--- src/rtl/mem_pkg.sv ---
// Shared definitions for the memory bus arbiter: bus commands, default I/O map,
// FSM state encoding and requester identifiers.
package mem_pkg;

  typedef enum logic [1:0] {
    MNONE  = 2'b00,
    MWRITE = 2'b01,
    MREAD  = 2'b10
  } mem_cmd_e;

  typedef enum logic [1:0] {
    IDLE    = 2'b00,
    ACCESS  = 2'b01,
    RD_WAIT = 2'b10,
    DONE    = 2'b11
  } arb_state_e;

  localparam logic [8:0] LED_ADDR_DEF = 9'h100;
  localparam logic [8:0] SW_ADDR_DEF  = 9'h140;

  localparam logic PORT_A = 1'b0;
  localparam logic PORT_B = 1'b1;

  // 2'b11 is treated as MNONE, so only the two real commands count as requests.
  function automatic logic is_req(input logic [1:0] cmd);
    return (cmd == MWRITE) || (cmd == MREAD);
  endfunction

endpackage

--- src/rtl/rr_arb2.sv ---
// Two-way round-robin pick: a lone requester wins, a tie goes to the port
// that was not granted last.
module rr_arb2
  import mem_pkg::*;
(
  input  logic req_a,
  input  logic req_b,
  input  logic last_grant,
  output logic grant
);

  // NOTE: every always_comb output gets a default first, so no path can infer a latch.
  always_comb begin
    grant = PORT_A;
    if (req_a && req_b) begin
      grant = (last_grant == PORT_A) ? PORT_B : PORT_A;
    end else if (req_b) begin
      grant = PORT_B;
    end
  end

endmodule

--- src/rtl/mem_bus_arbiter.sv ---
// Shares the 256x16 single-port RAM and the LED/switch I/O between a CPU port (A)
// and a debug/loader port (B); one transaction per grant, round-robin between ports.
module mem_bus_arbiter
  import mem_pkg::*;
#(
  parameter logic [8:0] LED_ADDR = LED_ADDR_DEF,
  parameter logic [8:0] SW_ADDR  = SW_ADDR_DEF
) (
  input  logic        clk,
  input  logic        reset,
  input  logic [1:0]  a_cmd,
  input  logic [8:0]  a_addr,
  input  logic [15:0] a_wdata,
  output logic [15:0] a_rdata,
  output logic        a_ack,
  input  logic [1:0]  b_cmd,
  input  logic [8:0]  b_addr,
  input  logic [15:0] b_wdata,
  output logic [15:0] b_rdata,
  output logic        b_ack,
  output logic [7:0]  ram_addr,
  output logic        ram_write,
  output logic [15:0] ram_din,
  input  logic [15:0] ram_dout,
  input  logic [7:0]  sw,
  output logic [7:0]  led,
  output logic        busy
);

  arb_state_e  state, state_nxt;
  logic        owner, last_grant, grant;
  logic        lat_write;
  logic [8:0]  lat_addr;
  logic [15:0] lat_wdata;
  logic        req_a, req_b;
  logic        rd_load;
  logic [15:0] rd_value;

  assign req_a = is_req(a_cmd);
  assign req_b = is_req(b_cmd);

  rr_arb2 u_arb (
    .req_a      (req_a),
    .req_b      (req_b),
    .last_grant (last_grant),
    .grant      (grant)
  );

  // The RAM bus is driven straight from the latched command, so requester
  // changes after the IDLE cycle never reach the memory.
  assign ram_addr = lat_addr[7:0];
  assign ram_din  = lat_wdata;
  assign busy     = (state != IDLE);

  always_comb begin
    state_nxt = state;
    ram_write = 1'b0;
    a_ack     = 1'b0;
    b_ack     = 1'b0;
    rd_load   = 1'b0;
    rd_value  = ram_dout;
    case (state)
      IDLE: begin
        if (req_a || req_b) state_nxt = ACCESS;
      end
      ACCESS: begin
        if (!lat_addr[8]) begin
          ram_write = lat_write;
          state_nxt = lat_write ? DONE : RD_WAIT;
        end else begin
          rd_load   = !lat_write;
          rd_value  = (lat_addr == SW_ADDR) ? {{8{sw[7]}}, sw} : 16'h0000;
          state_nxt = DONE;
        end
      end
      RD_WAIT: begin
        rd_load   = 1'b1;
        state_nxt = DONE;
      end
      DONE: begin
        a_ack     = (owner == PORT_A);
        b_ack     = (owner == PORT_B);
        state_nxt = IDLE;
      end
      default: state_nxt = IDLE;
    endcase
  end

  // NOTE: sequential state uses non-blocking assignments so every register samples pre-edge values.
  always_ff @(posedge clk) begin
    if (!reset) begin
      state      <= IDLE;
      owner      <= PORT_A;
      last_grant <= PORT_B;
      lat_write  <= 1'b0;
      lat_addr   <= '0;
      lat_wdata  <= '0;
      a_rdata    <= '0;
      b_rdata    <= '0;
      led        <= '0;
    end else begin
      state <= state_nxt;
      if (state == IDLE && (req_a || req_b)) begin
        owner     <= grant;
        lat_write <= (grant == PORT_A) ? (a_cmd == MWRITE) : (b_cmd == MWRITE);
        lat_addr  <= (grant == PORT_A) ? a_addr : b_addr;
        lat_wdata <= (grant == PORT_A) ? a_wdata : b_wdata;
      end
      if (state == ACCESS && lat_write && lat_addr[8] && lat_addr == LED_ADDR) begin
        led <= lat_wdata[7:0];
      end
      if (rd_load) begin
        if (owner == PORT_A) a_rdata <= rd_value;
        else                 b_rdata <= rd_value;
      end
      if (state == DONE) last_grant <= owner;
    end
  end

endmodule

--- config.mk ---
export PLATFORM = ihp-sg13g2
export DESIGN_NAME = mem_bus_arbiter
export DESIGN_NICKNAME = d
export VERILOG_FILES = /design/src/rtl/mem_pkg.sv /design/src/rtl/rr_arb2.sv /design/src/rtl/mem_bus_arbiter.sv
export SDC_FILE = /design/constraint.sdc
export NUM_CORES = 1
export LEC_CHECK = 0
export BUFFER_PORTS_ARGS = -buffer_cell sg13g2_buf_2
export CAP_MARGIN = 25
export CORE_MARGIN = 35
export CORE_UTILIZATION = 35
export CTS_BUF_LIST = sg13g2_buf_8 sg13g2_buf_16
export CTS_CLUSTER_DIAMETER = 40
export CTS_CLUSTER_SIZE = 4
export DETAILED_ROUTE_END_ITERATION = 10
export PLACE_DENSITY = 0.58
export SYNTH_ARGS = -nofsm -noshare
export SYNTH_HDL_FRONTEND = slang
export SYNTH_SLANG_ARGS = --single-unit
--- constraint.sdc ---
create_clock -name clk -period 1.5 [get_ports clk]
set_input_delay 0.075 -clock clk [delete_from_list [all_inputs] [get_ports clk]]
set_output_delay 0.075 -clock clk [all_outputs]
set_load 0.005 [all_outputs]
Word level (Yosys, flattened, before mapping). Index checks and enable logic that the tools add are counted.

Muxes and demuxes: 19. Bitwise gates (word level): 1. Equal/unequal tests: 10. Reductions and logical operators: 13.

Operators with widths (number): 16-bit 2-to-1 mux (4); 9-bit == test (second input constant) (2); 1-bit 2-to-1 mux (11); 9-bit 2-to-1 mux (1); 2-bit == test (second input constant) (4); 2-bit case mux with 4 select lines (1); 2-bit by 1-bit == test with 1-bit output (second input constant) (3); 1-bit logical AND (5); 2-bit AND reduction (2); 1-bit logical OR (3); 2-bit logical NOT (1); 2-bit 2-to-1 mux (1); 2-bit inequality test (second input constant) (1); 1-bit case mux with 2 select lines (1); 2-bit nonzero test (1); 1-bit logical NOT (1); 1-bit NOT (1).

Output and inout port bits: 68. Register bits: 70. Word-level logic and storage cells: 52.

Logic depth before layout (Yosys ltp). Gate-level depths: netlist of run 1.

Depth after elaboration: 5. Mapped depth: 7. Mapped depth without buffers: 5.

Cells and area by module. Synthesis of run 1 repeated with hierarchy kept, for this count alone.

Cells, all modules: 410. Area total of the unflattened synthesis: 6945.5 µm².

Modules (own cells, without submodules): mem_bus_arbiter (cells each 408, area each 6923.8 µm², times used 1, seq. area each 3429.2 µm²); rr_arb2 (cells each 2, area each 21.8 µm², times used 1, seq. area each 0.0 µm²).

Least setup slack after synthesis of run 1. No wires, ideal clock.

Path type: reg2reg. From: register state[0]. To: register a_rdata[10]. Path slack: 0.348 ns. Cell stages (with the launch flop): 7. Period minus slack after synthesis: 1.152 ns. Arrival time: 1.026 ns. Cells stage by stage: dfrbpq_1 nand3b_1 buf_4 nor4_2 buf_8 nor4_2 nor3_2.

Word-level cells in the longest chain between the ends: 3. Elaborated cells on any way between the ends: 5.

Ends and longest elaborated chain: start, declared (RTL line mem_bus_arbiter.sv:30) `arb_state_e state, state_nxt;`; start signal, assigned (RTL line mem_bus_arbiter.sv:102) `state <= state_nxt;`; 2-bit == test / 2-bit by 1-bit == test with 1-bit output (equally long branches) (RTL line mem_bus_arbiter.sv:62) `case (state)`; 1-bit case mux with 2 select lines (RTL line mem_bus_arbiter.sv:62); 2-bit AND reduction (no source line); end signal, assigned (RTL line mem_bus_arbiter.sv:113) `if (owner == PORT_A) a_rdata <= rd_value;`; end, declared (RTL line mem_bus_arbiter.sv:14) `output logic [15:0] a_rdata,`.

Parallel ways exist; a longest one is shown, timed or not. A chain may end at the register's enable or synchronous reset.

Worst setup path in the final report of run 1.
From: register state[0]. To: register lat_wdata[12], in the netlist ram_din[12].

Word-level cells in the longest chain between the ends: 2.

Ends and longest elaborated chain: 2-bit logical NOT (RTL line mem_bus_arbiter.sv:103) `if (state == IDLE && (req_a || req_b)) begin`; 1-bit logical AND (RTL line mem_bus_arbiter.sv:103); end signal, assigned (RTL line mem_bus_arbiter.sv:107) `lat_wdata <= (grant == PORT_A) ? a_wdata : b_wdata;`; end, declared (RTL line mem_bus_arbiter.sv:34) `logic [15:0] lat_wdata;`.

Every way passes these cells.

==> results of run 1 <==
==> power by group through the flow <==
stage | Sequential (mW) | Clock, mW | Combinational, mW
3_5_place_dp | 2.94 | 0 | 0.938
6_report | 2.91 | 2.30 | 1.07
5_1_grt | 2.94 | 2.42 | 1.19
2_1_floorplan | 2.91 | 0 | 0.581
3_3_place_gp | 2.93 | 0 | 0.934
4_1_cts | 2.92 | 2.34 | 1.05
==> metrics by stage <==
stage	utilization	instances
after CTS	0.5359	719
after floorplan	-	488
final	0.5401	729
after detailed placement	0.4547	646
after global placement	0.4547	646
after global routing	0.5401	729
==> worst max-delay path, stage by stage, from the launching register on <==
cell	delay (ps)
dfrbpq_1	230
nor2_2	100
o21ai_1	100
buf_1	160
buf_1	120
a21oi_1	90
a21oi_1	80
dlygate4sd3_1	390
==> path summary, 6_finish.rpt <==
kind,depth (start not counted),start,endpoint,slack [ps]
setup / recovery,7,state[0],ram_din[12],110
hold / removal,3,b_addr[5],lat_addr[5],9
setup reg to reg,7,state[0],ram_din[12],110
hold reg to reg,2,b_rdata[1],b_rdata[1],280
==> state kept, by name (all words and copies together), names as in the netlist <==
name,cells
a_rdata,16
b_rdata,16
last_grant,1
lat_addr,9
lat_write,1
led,8
owner,1
ram_din,16
state,2
==> per-layer routing <==
layer   wire length (um)  vias to the layer above  share of wire
Metal1                 -                     2084              -
Metal2             10100                     1815           0.47
Metal3             10860                       80           0.51
Metal4               347                        6          0.016
Metal5                12                        -        0.00056
==> what timing repair did <==
item | in CTS | in global routing
hold endpoints to repair | 25 | 0
hold buffers | 46 | 0
setup endpoints to repair | 0 | 8
resized for setup | 0 | 2
setup buffers | 0 | 10
==> synthesized netlist by cell type, drive strengths merged <==
cell / n
xnor2: 2
inv: 7
and2: 16
nand3: 1
or4: 1
a21oi: 97
a22oi: 1
nand2b: 11
nand2: 47
nor2b: 5
a221oi: 1
tiehi: 1
nand3b: 1
nor2: 4
o21ai: 30
or3: 1
nor3: 33
nor4: 41
buf: 47
xor2: 2
dfrbpq: 70
==> cell type report <==
| class | instances | share of cell area |
|---|---|---|
| Tie cell | 70 | 0.04915 |
| Inverter | 7 | 0.004388 |
| Clock buffer | 17 | 0.07249 |
| Sequential cell | 70 | 0.3318 |
| Clock inverter | 10 | 0.005266 |
| Timing Repair Buffer | 261 | 0.2552 |
| Multi-Input combinational cell | 294 | 0.2817 |
==> cell families after synthesis <==
group	share of synthesized area
simple gates	0.2392
compound gates	0.1711
buf+inv	0.08671
xor+xnor	0.008357
flops	0.4936
other cells	0.001045
==> key figures, run 1 <==
Run status
  • Status: complete, but fails checks
  • Violated checks: max-fanout violations

STA
  • Tightest Pin Transition: between 300 and 400 ps
  • Tmin final: 1390 ps
  • Post-route setup slack: around 110 ps
  • RSZ-0062 raised after global routing: yes
  • Tcrit/Tclk final: 0.9264
  • Setup_tns: 0 ps
  • Clk_skew: about 5.3 ps
  • Final hold slack: between 9 and 10 ps
  • Pins over their fanout limit: 1
  • Slew headroom: 0.8650
  • Final hold vios: 0
  • Final Setup Violations: 0
  • Max Clk Rate: 719.7 MHz
  • Max Slew Vio Count: 0

Critical path
  • Worst Path Max Fanout: 8
  • CP Data Required Time: around 1700 ps
  • CP Data Arrival Time: approximately 1600 ps
  • Worst Setup End Kind: register
  • Setup crit start kind: register
  • Critical path class: reg -> reg

Global route
  • First-pass GRT wire length: approximately 31 mm
  • Largest net degree at the start of global routing: 17
  • Vias in the first global route: around 4.2k
  • Most Used Layer, Global Route: Metal2
  • Metal3 Use GR: 0.1164
  • GR Overflow Total: 0
  • Metal4 Use GR: 0.0001922
  • Initial antenna violation count: 0
  • GRT Total Usage: 0.06254
  • Metal2 Use GR: 0.1349

Route
  • Routed length per instance: between 20 and 30 um
  • Post-route antenna net violation count: 0
  • Mean number of vias per cell: around 5.5
  • WL final: approximately 21 mm
  • Residual DRC: 0
  • Drt pass-1 iters: 4
  • DR vias: roughly 4k
  • Initial DRC Count: around 230

Finish
  • Commonest cells after routing, fill and taps aside: buf_2 (158), a21oi_1 (95), dfrbpq_1 (70), tiehi (70), buf_1 (54)
  • N_diodes: 0
  • Area Overhead vs Synth: 48.79%
  • Multi-input gate area: 2912 um^2
  • Share of layout cells above drive strength 1: 0.2826
  • Commonest non-fill, non-tap cell in the layout: buf_2
  • # fillers: 1058
  • Fin nets: about 800
  • Fin area: 10340 um^2
  • Register area: 3429 um^2

Place
  • Placer's final routability congestion estimate: 0.5809
  • Detailed Place HPWL: ~17 mm
  • I/O Buffers: between 100 and 150
  • Placed Instance Area: about 8700 um^2
  • Worst slack at placement: 130.7 ps

Power
  • Pwr dens: about 610 nW/um^2
  • Internal power: around 4.9 mW
  • Seq pwr share: 0.464
  • Switching Power: about 1.4 mW
  • Clock power share: 0.365
  • Overall Power: about 6.3 mW
  • Worst VDD drop: about 15 mV
  • Switching Fraction: 0.2174
  • P_leak: about 630 nW
  • Comb pwr share: 0.171

Synth
  • Mapped cell area: a little under 7000 um^2
  • Flip-flop and latch count after synthesis: 70
  • Mapped Cells: 419
  • Mean Syn Cell Area: 16.58 um^2
  • YS warnings: 1
  • Area contributors post-synth: dfrbpq_1 (49%), a21oi_1 (12%), nand2_1 (4.8%), nor4_1 (4.5%), o21ai_1 (3.9%)
  • Post-synth top area share: 0.4936
  • Yosys top cell by area: dfrbpq_1
  • Synth cell types: 30
  • Register area share after synthesis: 0.4936

Job
  • Max Cap Viol: 0

Clocking
  • CTS tree: done
  • Cts bufs inserted: 17
  • Clock sink count: 70
  • Clock tree buffer depth: 2
  • CTS H-Tree Depth: 4
  • CTS root buf: buf_8
  • CTS clk-pin slew, worst paths: ~30 ps
  • Worst-skew pair later-pin latency: ~290 ps

Floorplan
  • Chip height: 210.9 um
  • Die area: about 44000 um^2
  • Initial cell density of the core: 0.3630
  • Core area: about 19000 um^2
  • Site Rows: 36
  • Num ports: between 100 and 150
  • Tap cells: 0
  • Die span in x: between 200 and 250 um

Min path
  • Hold crit path type: in -> reg
No activity file was read; power rests on OpenSTA's default activity.
==> inputs of run 2 (changes only) <==
--- a/config.mk
+++ b/config.mk
@@ -5,6 +5,7 @@
 export SDC_FILE = /design/constraint.sdc
 export NUM_CORES = 1
 export LEC_CHECK = 0
+export ABC_AREA = 1
 export BUFFER_PORTS_ARGS = -buffer_cell sg13g2_buf_2
 export CAP_MARGIN = 25
 export CORE_MARGIN = 35
==> run 2 against run 1 <==
The run still ends with max-fanout violations unresolved. Clock-buffer cell count unchanged. Synthesized cell count increased by 9.5%. Clock power about the same. Flip-flop and latch count unchanged. First-iteration DRC count is 9.9% lower. Highest routed layer is now Metal4. Design area decreased by 2.9%. Via count fell by 5.5%. Die area fell by 1.5%. Combinational power fell by 13%. Global-route usage down 0.27 points.
==> key figures, run 2 <==
Route
  • DR vias: about 3.8k
  • Metal3 wire length: ~9.0 mm
  • Residual DRC: 0
  • Drt pass-1 iters: 4
  • WL final: between 15 and 20 mm
  • Mean number of vias per cell: ~5
  • Metal2 WL: just over 10 mm
  • Top Layer Used: Metal4
  • Initial DRC Count: 210
  • Metal4 WL: about 580 um
  • Post-route antenna net violation count: 0
  • Routed length per instance: approximately 27 um

STA
  • Slew headroom: 0.9024
  • Setup_tns: 0 ps
  • RSZ-0062 raised after global routing: yes
  • Tcrit/Tclk final: 0.9492
  • Clk_skew: roughly 2.0 ps
  • Final hold slack: 16.38 ps
  • Final Setup Violations: 0
  • Post-route setup slack: about 76 ps
  • Tmin final: about 1400 ps
  • Max Slew Vio Count: 0
  • Max Clk Rate: about 700 MHz
  • Tightest Pin Transition: roughly 240 ps
  • Pins over their fanout limit: 1
  • Final hold vios: 0

Critical path
  • Critical-path cell list: nor2_1 -> inv_1 -> a21oi_2 -> buf_2 -> o21ai_1 -> a21oi_1 -> dlygate4sd3_1
  • CP max stage delay: roughly 370 ps
  • Worst Setup End Kind: register
  • CP Data Arrival Time: about 1600 ps
  • CP Data Required Time: around 1700 ps
  • Crit-path slowest cell: dlygate4sd3_1
  • Worst Path Max Fanout: 8
  • Setup crit start kind: register
  • Critical path class: reg -> reg
  • Worst path bufs/invs: 3
  • CP delay by family, top: buffers and inverters

Clocking
  • CTS root buf: buf_8
  • Cts bufs inserted: 17
  • CTS clk-pin slew, worst paths: 30 ps
  • Worst-skew pair later-pin latency: 290 ps
  • Clock tree buffer depth: 2
  • CTS tree: done
  • Clock sink count: 70
  • CTS H-Tree Depth: 4

Global route
  • Largest net degree at the start of global routing: 17
  • GR Overflow Total: 0
  • GRT Total Usage: 0.05981
  • Initial antenna violation count: 0
  • First-pass GRT wire length: roughly 29 mm
  • Vias in the first global route: 3943

Finish
  • Commonest cells after routing, fill and taps aside: buf_2 (150), nand2_1 (100), nor2_1 (90)
  • # fillers: ~1.1k
  • Fin nets: just over 800
  • N_diodes: 0
  • Commonest non-fill, non-tap cell in the layout: buf_2
  • Area Overhead vs Synth: 47.62%
  • Fin area: about 10000 um^2
  • Fin util: 0.5297
  • Share of layout cells above drive strength 1: 0.2798

Synth
  • Area contributors post-synth: dfrbpq_1 (50%), nand2_1 (11%), nor2_1 (9.6%), a21oi_1 (7.3%), nand2b_2 (6.2%)
  • Mapped Cells: ~460
  • Post-synth top area share: 0.5045
  • Yosys top cell by area: dfrbpq_1
  • Post-synth top cells: nand2_1 (100), nor2_1 (90), dfrbpq_1 (70)
  • Mean Syn Cell Area: 14.81 um^2
  • Largest family of logic cells by synthesized area: simple AND/OR/NAND/NOR gates
  • Main flop type after synthesis: dfrbpq_1
  • Flip-flop and latch count after synthesis: 70
  • Mux share of post-synthesis cell area: 0
  • Fraction of the mapped netlist area in compound gates: 0.1151
  • Mapped cell area: 6797 um^2
  • Xor/xnor share of the synthesized area: 0.006407
  • Synth cell types: 22
  • Register area share after synthesis: 0.5045
  • YS warnings: 1
  • Area share of and/or/nand/nor cells after synthesis: 0.3203
  • Count leader, synth: nand2_1

Floorplan
  • Tap cells: 0
  • Chip height: 209.4 um
  • Num ports: about 150
  • Die span in x: 209.4 um
  • Die area: 43830 um^2
  • Initial cell density of the core: 0.3588
  • Core area: roughly 19000 um^2
  • Site Rows: 36

Power
  • Worst VDD drop: ~16 mV
  • Pwr dens: between 600 and 700 nW/um^2
  • P_leak: just over 600 nW

Min path
  • Hold crit path type: in -> reg

Place
  • Placer's final routability congestion estimate: between 0.5 and 0.6
  • Detailed Place HPWL: about 16 mm
  • Placed Instance Area: 8591 um^2
  • I/O Buffers: ~150
  • Worst slack at placement: 316.7 ps

Run status
  • Violated checks: max-fanout violations
  • Status: complete, but fails checks

Job
  • Max Cap Viol: 0
[run 2: logic make-up (layout without fill, tap and decap cells)]
group | count (synthesis) | after routing
DFF | 70 | 70
other | 1 | 70
and+or+nand+nor | 259 | 259
AOI/OAI and AO/OA | 85 | 85
xor gates and xnor gates | 3 | 3
buffers and inverters | 41 | 260
[run 2: stage by stage]
stage | cells | total power, mW
after floorplan | 528 | 3.383
after global placement | 679 | 3.743
after detailed placement | 679 | 3.752
after CTS | 743 | 6.170
after global routing | 747 | 6.382
final | 747 | 6.111
[run 2: final timing paths]
path	to	slack [ps]	start	cells past startpoint
max	ram_din[5]	80	state[0]	7
min reg2reg	led[1]	300	led[1]	2
min	lat_addr[7]	20	a_addr[7]	3
max reg2reg	ram_din[5]	80	state[0]	7
[run 2: report_power, final]
group,internal (mW),switching (mW),total (mW)
clock,1.61,0.669,2.28
combinational,0.457,0.473,0.930
sequential,2.81,0.0895,2.90
total,4.88,1.23,6.11
[run 2: repair_timing]
action / CTS / global route
setup buffers: 0 / 4
hold buffers: 37 / 0
setup endpoints to repair: 0 / 10
endpoints found under the hold margin: 25 / 0
gates resized for setup: 0 / 3
[run 2: routing by layer]
metal,GRT usage,vias to the layer above
Metal1,-,2015
Metal2,0.1464,1685
Metal3,0.09707,64
Metal4,0.0008774,0
Metal5,0,-
[run 2: cell type report]
cell class / instances / area (um^2) / area share
clock inverters: 10 / 54.43 / 0.005425
tie cells: 70 / 508.0 / 0.05063
inverters: 8 / 48.99 / 0.004882
flip-flops and latches: 70 / 3429 / 0.3418
clock buffers: 17 / 749.3 / 0.07468
multi-input cells: 347 / 3003 / 0.2993
repair buffers: 225 / 2241 / 0.2233
[run 2: worst register-to-register path: stages, from the launching register on]
cell and delay [ps]:
dfrbpq_1 210, nor2_1 130, inv_1 100, a21oi_2 160, buf_2 180, o21ai_1 80, a21oi_1 70, dlygate4sd3_1 370
==> inputs of run 3 (changes only) <==
--- a/config.mk
+++ b/config.mk
@@ -6,7 +6,6 @@
 export NUM_CORES = 1
 export LEC_CHECK = 0
 export ABC_AREA = 1
-export BUFFER_PORTS_ARGS = -buffer_cell sg13g2_buf_2
 export CAP_MARGIN = 25
 export CORE_MARGIN = 35
 export CORE_UTILIZATION = 35
@@ -14,7 +13,8 @@
 export CTS_CLUSTER_DIAMETER = 40
 export CTS_CLUSTER_SIZE = 4
 export DETAILED_ROUTE_END_ITERATION = 10
-export PLACE_DENSITY = 0.58
+export DONT_BUFFER_PORTS = 1
+export PLACE_DENSITY = 0.49
 export SYNTH_ARGS = -nofsm -noshare
 export SYNTH_HDL_FRONTEND = slang
 export SYNTH_SLANG_ARGS = --single-unit
==> run 3 against run 2 <==
The run still ends with max-fanout violations unresolved. Register-to-register slack better by 20 ps. Sequential share of layout area is 2.7 points higher. Die area stayed put. Clock-buffer cell count stayed put. Global-route usage hardly changed. Utilization is 3.9 points lower. Combinational power is 17% lower. Non-clock buffer count is 106 lower. Clock skew is 5.5 ps higher. Critical endpoint is now ram_din[10].
==> key figures, run 3 (synthesis gave the netlist of run 2 again) <==
Global route
  • GRT Total Usage: 0.05970
  • First-pass GRT wire length: 28.53 mm
  • Largest net degree at the start of global routing: 43
  • GR Overflow Total: 0
  • Initial antenna violation count: 0
  • Vias in the first global route: 3497

Place
  • DP Cell Count: approximately 530
  • I/O Buffers: 0
  • Placer's final routability congestion estimate: about 0.56
  • Placed Instance Area: between 7000 and 8000 um^2
  • Detailed Place HPWL: ~15 mm

Finish
  • Share of layout cells above drive strength 1: 0.1061
  • Commonest non-fill, non-tap cell in the layout: nand2_1
  • N_diodes: 0
  • Fin area: about 9300 um^2
  • Finished Layout Cells: between 600 and 700
  • Area Overhead vs Synth: 36.79%
  • Fin nets: around 710
  • Commonest cells after routing, fill and taps aside: nand2_1 (100), nor2_1 (90), tiehi (70)

Route
  • Mean number of vias per cell: between 5 and 6
  • Residual DRC: 0
  • Metal2 WL: ~11 mm
  • Post-route antenna net violation count: 0
  • WL final: 20.01 mm
  • Drt pass-1 iters: 4
  • Metal3 wire length: between 9 and 10 mm
  • Initial DRC Count: 210
  • DR vias: about 3.5k
  • Metal4 WL: 220 um
  • Routed length per instance: about 31 um

Floorplan
  • Site Rows: 36
  • Core area: 18940 um^2
  • Tap cells: 0
  • Die area: 43830 um^2
  • Initial cell density of the core: 0.3588
  • Die span in x: between 200 and 250 um
  • Num ports: around 150
  • Chip height: 209.4 um

Critical path
  • CP Data Required Time: between 1500 and 2000 ps
  • Setup crit start kind: register
  • Worst R2R Start: state[0]
  • Worst Setup End Kind: register
  • Critical path startpoint: state[0]
  • FF-to-FF path depth: 7
  • Worst Path Max Fanout: 6
  • Critical path class: reg -> reg
  • Reg-to-reg endpoint: ram_din[10]
  • CP Data Arrival Time: around 1600 ps
  • R2R setup slack: around 93 ps

Power
  • Seq pwr share: 0.491
  • Worst VDD drop: 18.92 mV
  • Pwr dens: between 600 and 700 nW/um^2
  • Internal power: ~4.8 mW
  • Switching Power: around 1.2 mW
  • Clock power share: 0.381
  • Switching Fraction: 0.2038
  • Comb pwr share: 0.128
  • P_leak: around 670 nW

Min path
  • HP Start: ram_dout[13]
  • Hold Path End: b_rdata[13]
  • Worst hold path depth: 4
  • Hold crit path type: in -> reg

STA
  • Slew headroom: 0.8940
  • Pins over their fanout limit: 1
  • Tmin final: 1407 ps
  • Max Slew Vio Count: 0
  • Max Clk Rate: roughly 710 MHz
  • Final hold vios: 0
  • Clk_skew: roughly 7.5 ps
  • Tcrit/Tclk final: 0.9381
  • Setup_tns: 0 ps
  • Final hold slack: around 19 ps
  • Final Setup Violations: 0
  • Tightest Pin Transition: around 270 ps

Clocking
  • CTS clk-pin slew, worst paths: ~30 ps
  • CTS tree: done
  • Clock tree buffer depth: 2
  • Worst-skew pair later-pin latency: approximately 300 ps
  • CTS root buf: buf_8
  • Clock sink count: 70
  • Cts bufs inserted: 17
  • CTS H-Tree Depth: 4

Job
  • Max Cap Viol: 0

Run status
  • Status: complete, but fails checks
  • Violated checks: max-fanout violations
==> run 3: through the flow <==
stage | setup WS, ps | util | power [mW]
2_1_floorplan | 545.4 | - | 3.383
3_3_place_gp | 354.9 | 0.3825 | 3.550
3_5_place_dp | 349.4 | 0.3825 | 3.558
4_1_cts | 2.597 | 0.4827 | 6.052
5_1_grt | -1.441 | 0.4908 | 6.268
6_report | 92.82 | 0.4908 | 6.026
==> run 3: worst max-delay path by stage <==
stage	to	slack [ps]	cells after the start
final	ram_din[10]	90	7
after global routing	a_rdata[11]	-1	9
after CTS	led[7]	3	4
after detailed placement	a_rdata[2]	350	9
after global placement	a_rdata[2]	350	8
after floorplan	a_rdata[0]	550	9
==> run 3: layout make-up <==
class,instances,area [um^2]
fillers,1096,9645
flip-flops and latches,70,3431
multi-input cells,347,3003
repair buffers,119,1499
clock buffers,17,749.3
tie cells,70,508.0
clock inverters,10,54.43
inverters,8,52.62
==> run 3: what timing repair did <==
item,4_1_cts,5_1_grt
hold endpoints to repair,62,0
endpoints found under the setup margin,0,16
gates resized for setup,0,9
hold buffers,67,0
setup buffers,0,10
==> run 3: layer usage <==
layer   part of all wire  vias up  GRT usage
Metal3              0.46       68    0.09746
Metal1                 -     1815          -
Metal2              0.53     1617     0.1463
Metal5                 0        -          0
Metal4             0.011        0          0
==> run 3: critical path, cell delays in order, from the launching register on <==
cell	delay, ps
dfrbpq_1	210
nor2_1	150
inv_2	100
a21oi_2	130
buf_1	170
o21ai_1	80
a21oi_1	70
dlygate4sd3_1	380
==> run 3: power groups by stage <==
stage / Sequential (mW) / Combinational (mW) / Clock [mW]
floorplan: 2.90 / 0.486 / 0
global placement: 2.99 / 0.557 / 0
detailed placement: 2.99 / 0.565 / 0
CTS: 2.97 / 0.737 / 2.34
global route: 2.99 / 0.862 / 2.42
finish: 2.96 / 0.773 / 2.30
